File: src/rtl/sipo_pkg.sv
// -----------------------------------------------------------------------------
// sipo_pkg -- shared definitions for the serial-to-parallel deserializer.
//
// Contents:
//   state_t        : FSM state encoding (IDLE / SHIFT / PARITY)
//   DEFAULT_WIDTH  : default parallel word width
//
// The PARITY state is only entered when the design is built with the
// SIPO_PARITY_EN macro defined.
// -----------------------------------------------------------------------------
package sipo_pkg;

    typedef enum logic [1:0] {
        IDLE   = 2'd0,
        SHIFT  = 2'd1,
        PARITY = 2'd2
    } state_t;

    localparam int DEFAULT_WIDTH = 4;

endpackage

File: src/rtl/sipo_bitcnt.sv
// -----------------------------------------------------------------------------
// sipo_bitcnt -- loadable bit counter with terminal-count flag.
//
// Parameters:
//   WIDTH : number of data bits per word; tc is high while the count equals
//           WIDTH-1, i.e. the bit being presented is the last data bit.
//   CW    : counter width, clog2(WIDTH+1) so the count can also hold WIDTH
//           (used while waiting for a parity bit).
// Ports:
//   clk      in  : clock, rising edge
//   rst      in  : synchronous active-high reset, clears the count
//   load     in  : load load_val (has priority over inc)
//   load_val in  : value to load
//   inc      in  : increment the count
//   tc       out : terminal-count flag
// -----------------------------------------------------------------------------
module sipo_bitcnt
    import sipo_pkg::*;
#(
    parameter int WIDTH = DEFAULT_WIDTH,
    parameter int CW    = $clog2(WIDTH + 1)
) (
    input  logic          clk,
    input  logic          rst,
    input  logic          load,
    input  logic [CW-1:0] load_val,
    input  logic          inc,
    output logic          tc
);

    localparam logic [CW-1:0] LAST = CW'(WIDTH - 1);

    logic [CW-1:0] count;

    always_ff @(posedge clk) begin
        if (rst) begin
            count <= '0;
        end else if (load) begin
            count <= load_val;
        end else if (inc) begin
            count <= count + 1'b1;
        end
    end

    assign tc = (count == LAST);

endmodule

File: src/rtl/sipo_deser.sv
// -----------------------------------------------------------------------------
// sipo_deser -- serial-in / parallel-out deserializer with a one-word output
// register, ready/valid handshake and sticky overrun flag.
//
// Bits are assembled LSB first. A completed word is copied into the output
// register at the edge that consumes its last bit, so pout_valid is visible
// one cycle after that bit was presented. If the output register is still
// occupied and not being accepted, the new word is dropped and overrun sets.
//
// Optional feature: define SIPO_PARITY_EN to append one even-parity bit to
// every frame; parity_err then flags words whose data XOR parity is 1.
// Without the macro, frames are WIDTH bits and parity_err is tied to 0.
//
// Ports:
//   clk        in  : clock, rising edge
//   rst        in  : synchronous active-high reset
//   sin_valid  in  : qualifies sin
//   sin        in  : serial data bit
//   pout       out : assembled parallel word [WIDTH-1:0]
//   pout_valid out : pout holds an unaccepted word
//   pout_ready in  : consumer accepts when pout_valid && pout_ready
//   overrun    out : sticky, a completed word was dropped
//   parity_err out : parity failure on the word in pout
// -----------------------------------------------------------------------------
module sipo_deser
    import sipo_pkg::*;
#(
    parameter int WIDTH = DEFAULT_WIDTH
) (
    input  logic             clk,
    input  logic             rst,
    input  logic             sin_valid,
    input  logic             sin,
    output logic [WIDTH-1:0] pout,
    output logic             pout_valid,
    input  logic             pout_ready,
    output logic             overrun,
    output logic             parity_err
);

    localparam int CW = $clog2(WIDTH + 1);

    state_t           state, state_nxt;
    logic [WIDTH-1:0] sreg;
    logic [WIDTH-1:0] sreg_shifted;
    logic [WIDTH-1:0] word;
    logic [CW-1:0]    cnt_load_val;
    logic             cnt_load;
    logic             cnt_inc;
    logic             cnt_tc;
    logic             shift_en;
    logic             complete;
    logic             out_free;
`ifdef SIPO_PARITY_EN
    logic             perr_nxt;
`endif

    sipo_bitcnt #(
        .WIDTH (WIDTH),
        .CW    (CW)
    ) u_bitcnt (
        .clk      (clk),
        .rst      (rst),
        .load     (cnt_load),
        .load_val (cnt_load_val),
        .inc      (cnt_inc),
        .tc       (cnt_tc)
    );

    // Right shift: after WIDTH shifts the first bit sits in bit 0.
    assign sreg_shifted = {sin, sreg[WIDTH-1:1]};

    always_comb begin
        state_nxt    = state;
        cnt_load     = 1'b0;
        cnt_load_val = '0;
        cnt_inc      = 1'b0;
        shift_en     = 1'b0;
        complete     = 1'b0;
        word         = sreg_shifted;
`ifdef SIPO_PARITY_EN
        perr_nxt     = 1'b0;
`endif
        case (state)
            IDLE: begin
                if (sin_valid) begin
                    shift_en     = 1'b1;
                    cnt_load     = 1'b1;
                    cnt_load_val = CW'(1);
                    state_nxt    = SHIFT;
                end
            end
            SHIFT: begin
                if (sin_valid) begin
                    shift_en = 1'b1;
                    if (cnt_tc) begin
`ifdef SIPO_PARITY_EN
                        cnt_inc   = 1'b1;
                        state_nxt = PARITY;
`else
                        complete  = 1'b1;
                        cnt_load  = 1'b1;
                        state_nxt = IDLE;
`endif
                    end else begin
                        cnt_inc = 1'b1;
                    end
                end
            end
`ifdef SIPO_PARITY_EN
            PARITY: begin
                // Parity bit is not shifted in; the data is already aligned.
                if (sin_valid) begin
                    complete  = 1'b1;
                    word      = sreg;
                    perr_nxt  = (^sreg) ^ sin;
                    cnt_load  = 1'b1;
                    state_nxt = IDLE;
                end
            end
`endif
            default: state_nxt = IDLE;
        endcase
    end

    always_ff @(posedge clk) begin
        if (rst) begin
            state <= IDLE;
            sreg  <= '0;
        end else begin
            state <= state_nxt;
            if (shift_en) begin
                sreg <= sreg_shifted;
            end
        end
    end

    // A completed word may load if the register is empty or being drained
    // in this same cycle.
    assign out_free = !pout_valid || pout_ready;

    always_ff @(posedge clk) begin
        if (rst) begin
            pout       <= '0;
            pout_valid <= 1'b0;
            overrun    <= 1'b0;
        end else if (complete) begin
            if (out_free) begin
                pout       <= word;
                pout_valid <= 1'b1;
            end else begin
                overrun <= 1'b1;
            end
        end else if (pout_valid && pout_ready) begin
            pout_valid <= 1'b0;
        end
    end

`ifdef SIPO_PARITY_EN
    always_ff @(posedge clk) begin
        if (rst) begin
            parity_err <= 1'b0;
        end else if (complete && out_free) begin
            parity_err <= perr_nxt;
        end
    end
`else
    assign parity_err = 1'b0;
`endif

endmodule

File: config.mk
export PLATFORM = asap7
export DESIGN_NAME = sipo_deser
export DESIGN_NICKNAME = d
export VERILOG_FILES = /design/src/rtl/sipo_pkg.sv /design/src/rtl/sipo_bitcnt.sv /design/src/rtl/sipo_deser.sv
export SDC_FILE = /design/constraint.sdc
export NUM_CORES = 1
export LEC_CHECK = 0
export BUFFER_PORTS_ARGS = -buffer_cell BUFx2_ASAP7_75t_R
export CORE_MARGIN = 3
export CORE_UTILIZATION = 40
export CORNER = WC
export DETAILED_ROUTE_END_ITERATION = 7
export RECOVER_POWER = 100
export SLEW_MARGIN = 5
export SYNTH_ARGS = -nofsm -noshare
export SYNTH_HDL_FRONTEND = slang
export SYNTH_SLANG_ARGS = --single-unit
File: constraint.sdc
# times in ps, capacitances in fF
create_clock -name clk -period 330 [get_ports clk]
set_clock_uncertainty 20 [all_clocks]
set_input_delay 49.5 -clock clk [delete_from_list [all_inputs] [get_ports clk]]
set_output_delay 49.5 -clock clk [all_outputs]
set_load 2 [all_outputs]
# Yosys cells after proc, flatten, opt, wreduce, memory -nomap -nowiden
# Index checks and enable logic that the tools add are counted.
# op_classes
add_sub_neg	1
n_mul	0
div	0
magnitude_cmp	0
eq_ne	6
n_shift	0
mux	20
bitwise	1
n_reduce_logical	11
# op_table
op	n
1-bit two-way mux	13
2-bit two-way mux	3
3-bit two-way mux	2
2-bit inequality test, second input constant	3
2-bit AND reduction	3
2-bit case mux with 2 select lines	1
2-bit nonzero test	2
3-bit by 1-bit adder with 3-bit output, second input constant	1
3-bit by 2-bit equality test with 1-bit output, second input constant	1
3-bit AND reduction	1
2-bit by 1-bit equality test with 1-bit output, second input constant	1
2-bit logical NOT	1
2-bit by 1-bit inequality test with 1-bit output, second input constant	1
1-bit case mux with 2 select lines	1
2-bit OR reduction	1
1-bit logical AND	1
1-bit logical NOT	1
1-bit logical OR	1
1-bit NOT	1
# word_totals
register_bits	15
latch_bits	0
mem_bits_rw	0
romBits	0
input_bits	5
output_inout_bits	7
wordCells	45
n_memories	0

# Longest topological paths before layout
# Gate-level depths: netlist (run 1).
# logic_depth
word_depth	6
depth_mapped	7
depth_no_buf	4

# Modules after synthesis
# Synthesis (run 1) repeated with hierarchy kept, for this count alone.
# unflattened
hier_cells	81
hier_area_um2	10.089
# modules_own_cells
mod	n_inst	cells_per_inst	area_per_inst_um2	seq_area_each_um2
sipo_deser	1	55	7.130	2.916
sipo_bitcnt	1	26	2.960	0.875

# Worst setup path after synthesis (run 1)
# OpenSTA, ideal clock, no wires.
# synth_path
path_kind	register to register
start	reg state[0]
end	reg pout[0]
setup_time_ps	7.9
arrival_ps	322.1
t_required_ps	302.1
path_slack_ps	-20.0
stages_incl_launch_ff	6
path_buffers	2
period_less_slack_ps	350.0
cell_sequence	DFFHQNx1 -> OR5x1 -> BUFx6f -> OR3x1 -> OA211x2 -> BUFx6f
# synth_between
elab_chain_len	3
# synth_lines
item	line_no	rtl
start: declaration	sipo_deser.sv:43	state_t state, state_nxt;
start signal: assignment	sipo_deser.sv:131	state <= state_nxt;
2-bit by 1-bit equality test with 1-bit output	sipo_deser.sv:84	case (state)
1-bit two-way mux	sipo_deser.sv:84	
2-bit AND reduction (no source line)	-	
end signal: assignment	sipo_deser.sv:149	pout <= word;
end: declaration	sipo_deser.sv:34	output logic [WIDTH-1:0] pout,
# No other way between the ends.
# A chain may end at the register's enable or synchronous reset.

# Final worst setup path (run 1)
# layout_path
start	reg u_bitcnt.count[2]
end	reg pout[0]
# layout_between
elab_chain_len	5
# layout_lines
item	line_no	rtl
start: declaration	sipo_bitcnt.sv:33	logic [CW-1:0] count;
start signal: assignment	sipo_bitcnt.sv:39	count <= load_val;
start signal: assignment	sipo_bitcnt.sv:41	count <= count + 1'b1;
3-bit by 2-bit equality test with 1-bit output	sipo_bitcnt.sv:45	assign tc = (count == LAST);
1-bit two-way mux	sipo_deser.sv:96	if (cnt_tc) begin
1-bit two-way mux	sipo_deser.sv:94	if (sin_valid) begin
1-bit two-way mux	sipo_deser.sv:84	
2-bit AND reduction (no source line)	-	
# No other way between the ends.

==> impl_metrics.py, run 1 <==
metrics = {
    "sta": {
        "slew-limit-headroom_pct": 73.9,
        "period_needed_ps": 325,
        "tns_ps": 0,
        "hold_viol": 0,
        "rsz0062_at_grt": "true",
        "worst_pin_slew_ps": 83.4,
        "fmax_mhz": 3080,
        "setup_ws_ps": 5.35,
        "slew_viol_final": 0,
        "period_share_pct": 98.4,
        "setup_viol": 0,
    },
    "finish": {
        "nets": 88,
        "regArea_um2": 3.79,
        "drive_gt1_share_pct": 40.2,
        "final_area_um2": 10.1,
        "n_fill_cell": 110,
        "antenna_cells": 0,
        "multiInputGateArea_um2": 2.99,
        "area_growth_pct": 10.5,
        "layout_commonest_cell": "BUFx2",
        "final_cell_mix": "BUFx2 (21), INVx1 (16), DFFHQNx1 (13), OA211x2 (9), OR3x1 (5)",
        "final_util_pct": 49.1,
    },
    "floorplanning": {
        "start_util_pct": 44.5,
        "die_h_um": 10.8,
        "pin_count": 12,
        "die_w_um": 10.8,
        "core_area_um2": 20.5,
        "rows": 16,
        "die_area_um2": 116,
    },
    "worst_setup_path": {
        "start_kind": "register",
        "cp_max_fo": 8,
        "slowest_stage": "OR5x1",
        "path_delay_family": "simple AND/OR/NAND/NOR gates",
        "reg2reg_from": "u_bitcnt.count[2]$_SDFFE_PP0P_",
        "max_stage_delay_ps": 96,
        "critPathBufInv": 1,
        "reg2reg_slack_ps": 5,
        "required_ps": 367,
        "end_kind": "register",
        "path_cells": "INVx1 > OR5x1 > OR3x1 > OA211x2",
        "critical_path_class": "register to register",
        "r2r_cells": 4,
        "cp.arrival_ps": 362,
        "r2r_end": "pout[0]$_SDFFE_PP0P_",
    },
    "detailed_routing": {
        "vias_per_cell": 4.78,
        "drt-initial-drc-count": 5,
        "ant_nets": 0,
        "drt_wl_total_um": 142,
        "drt_first_pass_iters": 2,
        "wl_per_cell_um": 1.25,
        "drc": 0,
        "vias": 545,
    },
    "min_path": {
        "min_to": "pout_valid$_SDFFE_PP0P_",
        "hold_depth": 3,
        "hold_path.startpoint": "rst",
        "hold_path_class": "primary input to register",
    },
    "place": {
        "pre_cts_ws_ps": 1.53,
        "placed_cell_area_um2": 9.72,
        "io_buffers": 10,
        "gp_congestion": 0.465,
        "hpwl_um": 117,
    },
    "clock_network": {
        "cts.path.max_buffers": 2,
        "cts_setup_buffers": 0,
        "post_cts_resize_count": 0,
        "clock_latency_ps": 60,
        "clock_sinks": 13,
        "cts_tree": "built",
        "clkTransAtPathRegs_ps": 36,
        "cts_max_level": 1,
        "cts_made_buffers": 3,
        "clockRootBuffer": "BUFx2",
    },
    "yosys": {
        "seq_area_frac_synth_pct": 41.5,
        "synth_area_um2": 9.13,
        "synth.distinct_cells": 18,
        "avgSynthCellArea_um2": 0.123,
        "ys_ff_latch": 13,
        "synthCells": 74,
        "yosys_warnings": 1,
        "synth_nets": 79,
    },
    "power_and_ir_drop": {
        "cellPowerDensity_nw_per_um2": 6560,
        "p_leak_uw": 0.120,
        "vdd_ir_drop_max_mv": 2.29,
    },
    "grt": {
        "grt_max_degree": 11,
        "grt.overflow.total": 0,
        "gr-usage-all-layers_pct": 1.56,
        "first_global_vias": 503,
        "grt_first_pass_wirelength_um": 221,
    },
    "outcome": {
        "status": "finished clean",
    },
    "run": {
        "maxCapViolCount": 0,
    },
}
[tightest hold or removal path, cell delays in order]
cell,delay [ps]
BUFx2,19
BUFx2,32
AOI21x1,15
[power breakdown]
| group | switching (uW) | internal [uW] |
|---|---|---|
| sequential | 0.649 | 37.7 |
| clock | 11.6 | 9.56 |
| combinational | 3.33 | 3.28 |
[repair_timing]
| item | CTS | global route |
|---|---|---|
| hold endpoints to repair | 2 | 0 |
| endpoints found under the setup margin | 3 | 4 |
| pin swaps | 1 | 3 |
| hold buffers | 1 | 0 |
[logic make-up after synthesis]
| kind of cell | after synthesis | synth area share (%) |
|---|---|---|
| AOI/OAI and AO/OA | 15 | 18.1 |
| and+or+nand+nor | 15 | 14.7 |
| DFF | 13 | 41.5 |
| other | 1 | 0.479 |
| buffers and inverters | 30 | 25.2 |
[synth_stat cells, drive strengths merged]
| cell type | n | share of area (%) |
|---|---|---|
| OA211 | 9 | 12 |
| DFFHQN | 13 | 42 |
| NAND2 | 3 | 2.9 |
| AND3 | 1 | 0.96 |
| OR5 | 1 | 1.3 |
| NOR2 | 4 | 3.8 |
| AOI21 | 1 | 1.3 |
| OR2 | 1 | 0.96 |
| OR3 | 5 | 4.8 |
| BUF | 13 | 16 |
| INV | 17 | 8.8 |
| TIELO | 1 | 0.48 |
| AO21 | 3 | 2.9 |
| AO32 | 1 | 1.3 |
| OA21 | 1 | 1.1 |
[per-layer routing]
metal  global-route usage (%)  wire length (um)  part of all wire, %
M2                       3.10                58                   41
M3                       2.59                61                   43
M4                       1.34                15                   11
M5                      0.710                 6                  4.2
M6                          0                 0                    0
M7                          0                 0                    0
[cell type report]
class	count	area share, %
Tap cell	32	9.25
Inverter	17	7.95
Timing Repair Buffer	17	12.3
Multi-Input combinational cell	30	29.6
Tie cell	1	0.434
Sequential cell	13	37.6
Clock buffer	4	2.89
[metrics by stage]
step	power, uW	hold WS [ps]	instances
finish	66.2	11.4	114
global route	68.3	9.70	114
CTS	66.5	11.0	114
detailed placement	46.3	60.0	109
global placement	46.3	59.7	109
floorplan	46.0	20.8	74
[registers in the layout, summed over array words and instances (netlist names)]
register        flops
pout                4
sreg                3
u_bitcnt.count      3
overrun             1
pout_valid          1
state               1
[how the worst max path moves through the flow]
stage               cells after the start  slack, ps                           start              endpoint
floorplan                               5        -20           state[0]$_SDFFE_PP0P_  pout[0]$_SDFFE_PP0P_
global placement                        4          3  u_bitcnt.count[2]$_SDFFE_PP0P_  pout[0]$_SDFFE_PP0P_
detailed placement                      4          2  u_bitcnt.count[2]$_SDFFE_PP0P_  pout[3]$_SDFFE_PP0P_
CTS                                     4          5  u_bitcnt.count[2]$_SDFFE_PP0P_  pout[2]$_SDFFE_PP0P_
global route                            4         -3  u_bitcnt.count[2]$_SDFFE_PP0P_  pout[0]$_SDFFE_PP0P_
finish                                  4          5  u_bitcnt.count[2]$_SDFFE_PP0P_  pout[0]$_SDFFE_PP0P_
Note: power is estimated with default switching activity, not from simulation.
==> run 2: changes to the inputs <==
--- a/config.mk
+++ b/config.mk
@@ -7,10 +7,12 @@
 export LEC_CHECK = 0
 export BUFFER_PORTS_ARGS = -buffer_cell BUFx2_ASAP7_75t_R
 export CORE_MARGIN = 3
-export CORE_UTILIZATION = 40
+export CORE_UTILIZATION = 50
 export CORNER = WC
 export DETAILED_ROUTE_END_ITERATION = 7
+export PLACE_DENSITY = 0.73
 export RECOVER_POWER = 100
+export SETUP_SLACK_MARGIN = 5.0
 export SLEW_MARGIN = 5
 export SYNTH_ARGS = -nofsm -noshare
 export SYNTH_HDL_FRONTEND = slang
==> constraint.sdc (replaced) <==
# times in ps, capacitances in fF
create_clock -name clk -period 332 [get_ports clk]
set_clock_uncertainty 20 [all_clocks]
set_input_delay 49.8 -clock clk [delete_from_list [all_inputs] [get_ports clk]]
set_output_delay 49.8 -clock clk [all_outputs]
set_load 2 [all_outputs]
==> run 2 against run 1 <==
Effect of this change:
- final area fell by 1.2%
- first-iteration DRC count rose to 4.4 times the previous value
- hold slack improved by 0.33 ps
- sequential share of layout area rose by 0.44 points
- sequential cell count did not move
- global-route usage rose by 0.19 points
- non-clock buffer count did not move
- critical path depth did not move
- critical endpoint is now pout[1]$_SDFFE_PP0P_
==> impl_metrics.py, run 2 (synthesized netlist as in run 1, its figures left out) <==
metrics = {
    "outcome": {
        "status": "finished clean",
    },
    "power_and_ir_drop": {
        "seqPwrFrac_pct": 58.1,
        "clock_power_share_pct": 31.7,
        "p_leak_uw": 0.120,
        "combinationalPowerShare_pct": 10.2,
        "p_int_uw": 50.3,
        "p_switching_uw": 15.4,
        "power.share.switching_pct": 23.4,
        "cellPowerDensity_nw_per_um2": 6590,
        "vdd_ir_drop_max_mv": 1.71,
    },
    "sta": {
        "setup_ws_ps": 7.35,
        "worst_pin_slew_ps": 83.4,
        "slew_viol_final": 0,
        "fmax_mhz": 3080,
        "slew-limit-headroom_pct": 73.9,
        "tns_ps": 0,
        "setup_viol": 0,
        "rsz0062_at_grt": "true",
        "hold_viol": 0,
        "period_share_pct": 97.8,
        "period_needed_ps": 325,
    },
    "finish": {
        "largest-register": "pout",
        "nets": 88,
        "multiInputGateArea_um2": 2.99,
        "layout_commonest_cell": "BUFx2",
        "final_util_pct": 62.6,
        "regArea_um2": 3.79,
        "largest_reg_flops": 4,
        "area_growth_pct": 9.27,
        "antenna_cells": 0,
        "n_fill_cell": 97,
        "final_cell_mix": "BUFx2 (21), INVx1 (16), DFFHQNx1 (13), OA211x2 (9), OR3x1 (5)",
        "largestRegisters": "pout (4), sreg (3), u_bitcnt.count (3)",
        "drive_gt1_share_pct": 40.2,
    },
    "grt": {
        "first_global_vias": 542,
        "gr-usage-all-layers_pct": 1.75,
        "grt_max_degree": 11,
        "grt.overflow.total": 0,
        "grt_first_pass_wirelength_um": 230,
    },
    "clock_network": {
        "clkTransAtPathRegs_ps": 35,
        "cts_made_buffers": 3,
        "clockRootBuffer": "BUFx2",
        "cts_tree": "built",
        "cts_max_level": 1,
        "clock_sinks": 13,
        "cts.path.max_buffers": 2,
        "clock_latency_ps": 61,
    },
    "detailed_routing": {
        "vias_per_cell": 5.07,
        "wl_per_cell_um": 1.34,
        "m3_length_um": 57,
        "ant_nets": 0,
        "vias": 558,
        "drt-initial-drc-count": 22,
        "drc": 0,
        "drt-m2-wl_um": 61,
        "drt_first_pass_iters": 2,
        "dr_wl_m4_um": 16,
        "drt_wl_total_um": 147,
    },
    "place": {
        "pre_cts_ws_ps": 2.32,
        "hpwl_um": 120,
        "io_buffers": 10,
        "gp_congestion": 0.477,
    },
    "worst_setup_path": {
        "start_kind": "register",
        "critPathBufInv": 1,
        "cp.arrival_ps": 362,
        "required_ps": 370,
        "path_delay_family": "simple AND/OR/NAND/NOR gates",
        "slowest_stage": "OR5x1",
        "end_kind": "register",
        "cp_max_fo": 8,
        "max_stage_delay_ps": 96,
        "path_cells": "INVx1 > OR5x1 > OR3x1 > OA211x2",
        "critical_path_class": "register to register",
    },
    "floorplanning": {
        "die_area_um2": 106,
        "core_area_um2": 15.9,
        "pin_count": 12,
        "die_w_um": 10.3,
        "rows": 14,
        "start_util_pct": 57.3,
        "die_h_um": 10.3,
    },
    "run": {
        "maxCapViolCount": 0,
    },
    "min_path": {
        "hold_path_class": "primary input to register",
    },
}
==> run 2: path summary, 6_finish.rpt <==
check / from / end / slack [ps] / cells after the start
max: u_bitcnt.count[2]$_SDFFE_PP0P_ / pout[1]$_SDFFE_PP0P_ / 7 / 4
min: rst / pout_valid$_SDFFE_PP0P_ / 12 / 3
max reg2reg: u_bitcnt.count[2]$_SDFFE_PP0P_ / pout[1]$_SDFFE_PP0P_ / 7 / 4
min reg2reg: overrun$_SDFFE_PP0P_ / overrun$_SDFFE_PP0P_ / 78 / 2
==> run 2: power groups by stage <==
stage | logic (uW) | clock network (uW) | registers [uW]
global route | 6.97 | 22.1 | 38.2
CTS | 6.63 | 21.0 | 38.2
global placement | 6.38 | 0 | 39.6
floorplan | 5.94 | 0 | 39.8
detailed placement | 6.45 | 0 | 39.6
finish | 6.68 | 20.9 | 38.2
==> run 2: area by class of cell <==
cell class	instances	share of cell area (%)
multi-input cells	30	30.0
repair buffers	17	12.4
tie cells	1	0.439
clock buffers	4	2.92
well taps	28	8.19
inverters	17	8.04
flip-flops and latches	13	38.0
==> run 2: routing by layer <==
metal / global-route usage [%] / part of all wire, % / vias to the layer above
M7: 0 / 0 / -
M6: 0 / 0 / 0
M5: 1.30 / 7.5 / 0
M4: 1.40 / 11 / 13
M3: 2.82 / 39 / 21
M2: 3.22 / 41 / 284
M1: - / - / 240
==> run 2: through the flow <==
step | instances | hold WS (ps) | instance area, um2 | power (uW)
global route | 110 | 11.3 | 9.97 | 67.3
finish | 110 | 11.8 | 9.97 | 65.8
detailed placement | 105 | 59.7 | 9.61 | 46.0
floorplan | 74 | 21.1 | 9.13 | 45.7
global placement | 105 | 59.8 | 9.61 | 46.0
CTS | 110 | 10.7 | 9.97 | 65.8
==> run 2: timing repair <==
item,CTS,global route
resized for setup,0,0
endpoints found under the setup margin,4,4
endpoints found under the hold margin,2,0
setup buffers,0,0
hold buffers,1,0
pin swaps,1,1
==> run 2: tightest hold or removal path: stages <==
cell and delay, ps:
BUFx2 19, BUFx2 32, AOI21x1 14
